===== src/rtl/uart_rx_fifo.sv =====
// 8N1 UART receiver: 2-flop line synchroniser, mid-bit sampling FSM and a
// show-ahead byte FIFO drained by a valid/ready consumer.
module uart_rx_fifo #(
  parameter int CLK_FREQ_HZ = 25000000,
  parameter int BAUD_RATE   = 115200,
  parameter int FIFO_DEPTH  = 4
) (
  input  logic                          clk_i,
  input  logic                          rst_ni,
  input  logic                          rx_i,
  output logic [7:0]                    rx_data_o,
  output logic                          rx_valid_o,
  input  logic                          rx_ready_i,
  output logic [$clog2(FIFO_DEPTH):0]   level_o,
  output logic                          frame_err_o,
  output logic                          overrun_o,
  input  logic                          clear_i,
  output logic                          busy_o
);

  localparam int CLKS_PER_BIT = CLK_FREQ_HZ / BAUD_RATE;
  localparam int CW = $clog2(CLKS_PER_BIT);
  localparam int AW = $clog2(FIFO_DEPTH);
  localparam int LW = AW + 1;
  localparam logic [CW-1:0] HALF_LOAD = CW'(CLKS_PER_BIT / 2 - 1);
  localparam logic [CW-1:0] FULL_LOAD = CW'(CLKS_PER_BIT - 1);

  typedef enum logic [2:0] {S_IDLE, S_START, S_DATA, S_STOP, S_BREAK} state_t;

  state_t          state_q, state_d;
  logic [CW-1:0]   cnt_q, cnt_d;
  logic [2:0]      idx_q, idx_d;
  logic [7:0]      shreg_q, shreg_d;
  logic            ferr_d;
  logic            push;
  logic            rx_meta, rx_s;

  always_ff @(posedge clk_i or negedge rst_ni) begin
    if (!rst_ni) begin
      rx_meta <= 1'b1;
      rx_s    <= 1'b1;
    end else begin
      rx_meta <= rx_i;
      rx_s    <= rx_meta;
    end
  end

  always_ff @(posedge clk_i or negedge rst_ni) begin
    if (!rst_ni) begin
      state_q     <= S_IDLE;
      cnt_q       <= '0;
      idx_q       <= '0;
      shreg_q     <= '0;
      frame_err_o <= 1'b0;
    end else begin
      state_q     <= state_d;
      cnt_q       <= cnt_d;
      idx_q       <= idx_d;
      shreg_q     <= shreg_d;
      frame_err_o <= ferr_d;
    end
  end

  always_comb begin
    state_d = state_q;
    cnt_d   = cnt_q;
    idx_d   = idx_q;
    shreg_d = shreg_q;
    ferr_d  = 1'b0;
    push    = 1'b0;
    case (state_q)
      S_IDLE: begin
        if (!rx_s) begin
          state_d = S_START;
          cnt_d   = HALF_LOAD;
        end
      end
      S_START: begin
        if (cnt_q == '0) begin
          if (rx_s) begin
            state_d = S_IDLE;
          end else begin
            state_d = S_DATA;
            idx_d   = 3'd0;
            cnt_d   = FULL_LOAD;
          end
        end else begin
          cnt_d = cnt_q - CW'(1);
        end
      end
      S_DATA: begin
        if (cnt_q == '0) begin
          shreg_d = {rx_s, shreg_q[7:1]};
          cnt_d   = FULL_LOAD;
          if (idx_q == 3'd7) state_d = S_STOP;
          else               idx_d   = idx_q + 3'd1;
        end else begin
          cnt_d = cnt_q - CW'(1);
        end
      end
      S_STOP: begin
        // Leaving at mid-stop-bit gives half a bit of slack for the next start.
        if (cnt_q == '0) begin
          if (rx_s) begin
            push    = 1'b1;
            state_d = S_IDLE;
          end else begin
            ferr_d  = 1'b1;
            state_d = S_BREAK;
          end
        end else begin
          cnt_d = cnt_q - CW'(1);
        end
      end
      S_BREAK: begin
        if (rx_s) state_d = S_IDLE;
      end
      default: state_d = S_IDLE;
    endcase
  end

  logic [7:0]    mem [FIFO_DEPTH];
  logic [AW-1:0] wr_ptr, rd_ptr;
  logic [LW-1:0] level_q;
  logic          pop, full, wr_en, ovr_set;

  assign pop     = rx_valid_o && rx_ready_i;
  assign full    = (level_q == LW'(FIFO_DEPTH));
  // When full, a same-cycle pop frees the slot the push lands in.
  assign wr_en   = push && (!full || pop);
  assign ovr_set = push && full && !pop;

  always_ff @(posedge clk_i or negedge rst_ni) begin
    if (!rst_ni) begin
      for (int i = 0; i < FIFO_DEPTH; i++) mem[i] <= '0;
      wr_ptr    <= '0;
      rd_ptr    <= '0;
      level_q   <= '0;
      overrun_o <= 1'b0;
    end else begin
      if (wr_en) begin
        mem[wr_ptr] <= shreg_q;
        wr_ptr      <= wr_ptr + AW'(1);
      end
      if (pop) rd_ptr <= rd_ptr + AW'(1);
      case ({wr_en, pop})
        2'b10:   level_q <= level_q + LW'(1);
        2'b01:   level_q <= level_q - LW'(1);
        default: level_q <= level_q;
      endcase
      if (ovr_set)      overrun_o <= 1'b1;
      else if (clear_i) overrun_o <= 1'b0;
    end
  end

  assign rx_data_o  = mem[rd_ptr];
  assign rx_valid_o = (level_q != '0);
  assign level_o    = level_q;
  assign busy_o     = (state_q != S_IDLE);

endmodule


===== config.mk =====
export PLATFORM = asap7
export DESIGN_NAME = uart_rx_fifo
export DESIGN_NICKNAME = d
export VERILOG_FILES = /design/src/rtl/uart_rx_fifo.sv
export SDC_FILE = /design/constraint.sdc
export NUM_CORES = 1
export LEC_CHECK = 0
export ABC_AREA = 0
export BUFFER_PORTS_ARGS = -buffer_cell BUFx2_ASAP7_75t_R
export CORE_ASPECT_RATIO = 0.8
export CORE_MARGIN = 2
export CORE_UTILIZATION = 50
export CORNER = TC
export CTS_CLUSTER_SIZE = 24
export DETAILED_ROUTE_END_ITERATION = 10
export MAX_ROUTING_LAYER = M5
export PLACE_DENSITY = 0.69
export REMOVE_ABC_BUFFERS = 1
export SETUP_SLACK_MARGIN = 20.0
export SLEW_MARGIN = 20
export SYNTH_ARGS = -nofsm -noshare
export SYNTH_HDL_FRONTEND = slang
export SYNTH_SLANG_ARGS = --single-unit

===== constraint.sdc =====
# times in ps, capacitances in fF
create_clock -name clk_i -period 550 [get_ports clk_i]
set_input_delay 55 -clock clk_i [delete_from_list [all_inputs] [get_ports clk_i]]
set_output_delay 55 -clock clk_i [all_outputs]
set_load 1 [all_outputs]

==> reports/qor.txt, run 1 <==
Final min period -> 372 ps
GPL Wtd Cong -> 0.633
Synth top area share -> 46.6%
YS warnings -> 1
num ports -> 20
clk root buf -> BUFx4
n_diodes -> 0
Mapped Area -> 52.8 um2
post-CTS setup buffers -> 0
setup TNS -> 0 ps
Buffers on Ports -> 19
Die Y -> 13.2 um
worst endpoint required time -> 495 ps
HPWL after DPL -> 680 um
initial core utilization -> 52.0%
post-route insts no fill -> 501
Final Util -> 58.0%
gr ovfl total -> 0
full die area -> 204 um2
Place WS -> 199 ps
Tcrit/Tclk final -> 67.6%
final WL -> 956 um
Rows -> 33
first-pass GRT wire length -> 1560 um
WP data arrival -> 317 ps
post-synth cell types -> 36
mean area per synthesized cell -> 0.147 um2
ratio of cells with drive above 1 in the final layout -> 26.9%
clk buf depth -> 2
Critical Path Fanout Max -> 10
Core Area -> 102 um2
Seq cells post-synth -> 65
Clock Sinks -> 65
reg2reg path depth -> 5
Post-synth top cells -> DFFASRHQNx1, AOI21x1, AND2x2, INVx1, AO21x1
htree depth -> 3
Setup Skew -> 3.88 ps
Mapped Cells -> 359
Reg2Reg Launch Point -> state_q[2]
drc violations -> 0
Worst setup startpoint -> rd_ptr[0]
vias in the first global route -> 3102
endpoints failing setup -> 0
peak supply drop -> 1.45 mV
via count -> 3472
Async S/R FF share, synth -> 100%
Power Density -> 5660 mW/mm2
status -> finished clean
Reg2Reg Capture Point -> wr_ptr[1]
vias per cell -> 6.93
GR Util All Layers -> 7.58%
RSZ-0062 raised after global routing -> no
Clk pin slew, worst setup/hold paths -> 22 ps
largest net degree at the start of global routing -> 36
TritonCTS clock tree -> built
synth top area cells -> DFFASRHQNx1, AOI21x1, AND2x2
Slew Viols, Final -> 0
post-route antenna net violation count -> 0
LEAKAGE -> 46.3 nW
Slew Limit Headroom -> 49.4%
CTS Buf Count -> 9
post-synthesis sequential area ratio -> 46.6%
router iterations before antenna repair -> 4
end of the critical path -> rx_data_o[7]
Synth area leader -> DFFASRHQNx1
Placement Cell Area -> 56.9 um2
Layout area overhead -> 11.5%
fin nets -> 435
Worst-Margin Slew -> 162 ps
Hold Fails Final Rpt -> 0
post-DR wirelength/cell -> 1.91 um
Cells after DPL -> 484
kind of critical path -> reg -> out
DIE WIDTH -> 15.5 um
Fill cells -> 539
Worst R2R Setup Slack -> 193 ps
1st-iter DRT viols -> 166
top-count cell post-synth -> DFFASRHQNx1
maxcap violations -> 0
Main synth FF type -> DFFASRHQNx1
Clk Latency, worst-skew pair -> 62 ps
Setup WS post-layout -> 178 ps
startpoint type of the worst setup path -> register
Final Cell Area -> 58.9 um2
fmax -> 2.69 GHz
Worst Hold Class -> in -> reg
Crit. End Element -> primary output
-- placed cells by master (no fill, tap or decap), drive strengths merged --
cell / Yosys / final
NOR3: 2 / 2
AND4: 10 / 10
AOI21: 41 / 41
DFFASRHQN: 65 / 65
OR4: 4 / 4
XOR2: 2 / 2
NAND3: 1 / 1
AO211: 1 / 1
TIEHI: 1 / 65
OA21: 9 / 9
OAI21: 8 / 8
AO22: 2 / 2
NOR2: 13 / 13
OA22: 1 / 1
AO21: 24 / 24
AND2: 37 / 37
AOI22: 3 / 3
NAND2: 19 / 19
OR3: 4 / 4
AND3: 19 / 19
AO32: 1 / 1
OA211: 9 / 9
OR2: 2 / 2
XNOR2: 6 / 6
BUF: 26 / 35
INV: 38 / 41
AND5: 5 / 5
OAI22: 2 / 2
OR5: 4 / 4
-- how the worst min path moves through the flow --
stage / startpoint / end / cells past startpoint
after floorplan: rst_ni / rx_meta / 0
after global placement: rx_meta / rx_s / 1
after detailed placement: rx_meta / rx_s / 1
after CTS: rx_i / rx_meta / 2
after global routing: rx_i / rx_meta / 2
final: rx_i / rx_meta / 2
-- final cells by class --
type                            count  area [um2]  area share [%]
Sequential cell                    65        24.6            41.8
Multi-Input combinational cell    229        24.3            41.2
Tie cell                           65        2.84            4.83
Tap cell                           66        1.92            3.27
Inverter                           38        1.69            2.87
Clock buffer                       13        1.65            2.80
Timing Repair Buffer               22        1.63            2.77
Clock inverter                      3       0.248           0.421
-- cell families after synthesis --
kind of cell / synth area share, %
buffers and inverters: 7.31
other: 0.0828
flip-flops: 46.6
XOR/XNOR: 2.43
AO/OA/AOI/OAI: 21.3
AND/OR/NAND/NOR: 22.2
-- critical path, stage by stage, from the launching register on --
cell         delay (ps)
DFFASRHQNx1          98
INVx1                53
OA211x2              57
AO21x1               25
BUFx2                21
-- metal layers --
layer / global-route usage, % / up-vias / routed length, um
M1: - / 1294 / -
M2: 14.3 / 1996 / 397
M3: 10.6 / 160 / 457
M4: 2.17 / 22 / 83
M5: 1.44 / 0 / 18
M6: - / 0 / 0
M7: - / - / 0
-- sequential cells by signal, indices dropped and copies added, names as in the netlist --
signal,cells
mem,32
cnt_q,8
shreg_q,8
idx_q,3
level_o,3
state_q,3
rd_ptr,2
wr_ptr,2
frame_err_o,1
overrun_o,1
rx_meta,1
rx_s,1
-- report_power, final --
group	internal (mW)	switching (mW)
Clock	0.0574	0.0520
Sequential	0.114	0.0103
Combinational	0.0521	0.0477
-- stage by stage --
| stage | power [mW] | hold slack (ps) |
|---|---|---|
| after global routing | 0.346 | 5.31 |
| after CTS | 0.336 | 6.89 |
| final | 0.333 | 8.27 |
| after global placement | 0.227 | 47.1 |
| after floorplan | 0.199 | 28.3 |
| after detailed placement | 0.228 | 47.3 |
-- what timing repair did --
item,in CTS,in global routing
endpoints found under the hold margin,1,0
gates resized for setup,0,0
hold buffers,1,0
No activity file was read; power rests on OpenSTA's default activity.
==> run 2: changes to the inputs <==
ABC_AREA = 1   (was 0)
clock period = 380 ps   (was 550 ps; I/O delays follow)
==> reports/qor.txt, run 2 <==
Setup Skew -> 3.77 ps
status -> finished clean
Fill cells -> 529
P_sw -> 0.173 mW
Seq pwr share -> 34.6%
Critical Path Fanout Max -> 36
Rows -> 33
multi-input logic area -> 23.7 um2
M3 Wirelength -> 430 um
CTS Buf Count -> 9
1st-iter DRT viols -> 75
HPWL after DPL -> 646 um
DIE WIDTH -> 15.4 um
post-synthesis sequential area ratio -> 47.4%
Core Area -> 101 um2
Largest Register -> mem
clk root buf -> BUFx4
n_diodes -> 0
Die Y -> 13.1 um
GPL Wtd Cong -> 0.598
clock network fraction of total power -> 31.1%
clk buf depth -> 2
Tcrit/Tclk final -> 87.2%
endpoints failing setup -> 0
Place WS -> 54.4 ps
Post-synth top cells -> AO21x1, DFFASRHQNx1, OAI21x1, INVx1, NAND2x1
Power Density -> 8650 mW/mm2
YS warnings -> 1
Layout area overhead -> 12.8%
via count -> 3346
synth top area cells -> DFFASRHQNx1, AO21x1, OAI21x1
gr ovfl total -> 0
full die area -> 202 um2
Int Power -> 0.334 mW
Main synth FF type -> DFFASRHQNx1
startpoint type of the worst setup path -> register
RSZ-0062 raised after global routing -> no
post-route antenna net violation count -> 0
fmax -> 3.02 GHz
Setup WS post-layout -> 48.6 ps
Hold Fails Final Rpt -> 0
Reg area -> 24.6 um2
Sw Share -> 34.1%
Buffers on Ports -> 19
wl on M2 -> 372 um
Comb power frac -> 34.3%
initial core utilization -> 51.5%
kind of critical path -> reg -> reg
TritonCTS clock tree -> built
peak supply drop -> 2.79 mV
router iterations before antenna repair -> 3
Clk pin slew, worst setup/hold paths -> 22 ps
max reg flops -> 32
vias per cell -> 6.60
fin nets -> 441
Final Hold Slack -> 6.45 ps
setup TNS -> 0 ps
num ports -> 20
Clk Latency, worst-skew pair -> 62 ps
most frequent cells in the layout -> AO21x1, DFFASRHQNx1, TIEHIx1, OAI21x1
Worst Hold Class -> in -> async
Mapped Area -> 52.0 um2
Synth area leader -> DFFASRHQNx1
maxcap violations -> 0
post-synth cell types -> 28
Worst-Margin Slew -> 200 ps
Async S/R FF share, synth -> 100%
vias in the first global route -> 3030
htree depth -> 3
first-pass GRT wire length -> 1500 um
Slew Limit Headroom -> 37.4%
WP data arrival -> 373 ps
largest net degree at the start of global routing -> 43
ratio of cells with drive above 1 in the final layout -> 17.2%
Detail Route M4 WL -> 79 um
Synth top area share -> 47.4%
post-DR wirelength/cell -> 1.78 um
Slew Viols, Final -> 0
mean area per synthesized cell -> 0.147 um2
drc violations -> 0
most common cell after layout, fill and taps aside -> AO21x1
Final min period -> 331 ps
GR Util All Layers -> 7.26%
final WL -> 902 um
Clock Sinks -> 65
worst endpoint required time -> 421 ps
Top Registers -> mem x32, cnt_q x8, shreg_q x8
top-count cell post-synth -> AO21x1
post-CTS setup buffers -> 0
LEAKAGE -> 44.2 nW
Mapped Cells -> 355
Seq cells post-synth -> 65
Crit. End Element -> register
-- run 2: cells by family (layout without fill, tap and decap cells) --
group,count (synthesis),in the layout,synth area share (%)
AO/OA/AOI/OAI,147,147,28.4
buffers and inverters,55,77,6.98
other,1,65,0.0841
AND/OR/NAND/NOR,80,80,15.0
XOR/XNOR,7,7,2.19
flip-flops,65,65,47.4
-- run 2: area by class of cell --
type / count / area share [%]
Tap cell: 66 / 3.28
Timing Repair Buffer: 27 / 3.55
Clock inverter: 3 / 0.422
Sequential cell: 65 / 42.0
Multi-Input combinational cell: 234 / 40.4
Tie cell: 65 / 4.84
Inverter: 34 / 2.68
Clock buffer: 13 / 2.81
-- run 2: power groups by stage --
stage / Clock (mW) / Combinational, mW / Sequential, mW
4_1_cts: 0.159 / 0.176 / 0.176
3_3_place_gp: 0 / 0.175 / 0.181
2_1_floorplan: 0 / 0.119 / 0.190
3_5_place_dp: 0 / 0.175 / 0.181
5_1_grt: 0.167 / 0.185 / 0.177
6_report: 0.158 / 0.174 / 0.176
-- run 2: stage by stage --
step	cells	utilization (%)	area, um2	power, mW
after floorplan	398	-	52.8	0.308
after global placement	487	55.9	56.5	0.355
after detailed placement	487	55.9	56.5	0.356
after CTS	507	58.1	58.7	0.511
after global routing	507	58.1	58.7	0.529
final	507	58.1	58.7	0.508
-- run 2: path summary, 6_finish.rpt --
check                         start  endpoint  slack (ps)  cells after the start
max                        cnt_q[0]   mem[18]          49                      8
min reg2reg                 rx_meta      rx_s          46                      1
max in group asynchronous    rst_ni  idx_q[0]         268                      2
min in group clk_i             rx_i   rx_meta           9                      3
min                          rst_ni  cnt_q[7]           6                      1
max reg2reg                cnt_q[0]   mem[18]          49                      8
-- run 2: critical path, stage by stage (launching register included) --
cell	delay [ps]
DFFASRHQNx1	83
NAND2x2	30
NOR2x2	21
NAND2x2	28
NOR3x2	28
NAND2x2	34
INVx6	27
AO21x1	36
OAI21x1	9
-- run 2: timing repair --
item	4_1_cts	5_1_grt
hold endpoints to repair	2	0
resized for setup	0	1
endpoints found under the setup margin	0	8
hold buffers	4	0
-- run 2: layer usage --
metal | vias to the layer above | track usage, % | part of all wire [%]
M6 | 0 | - | 0
M4 | 22 | 1.93 | 8.8
M1 | 1266 | - | -
M3 | 163 | 10.2 | 48
M2 | 1895 | 13.7 | 41
M5 | 0 | 1.46 | 2.1
M7 | - | - | 0
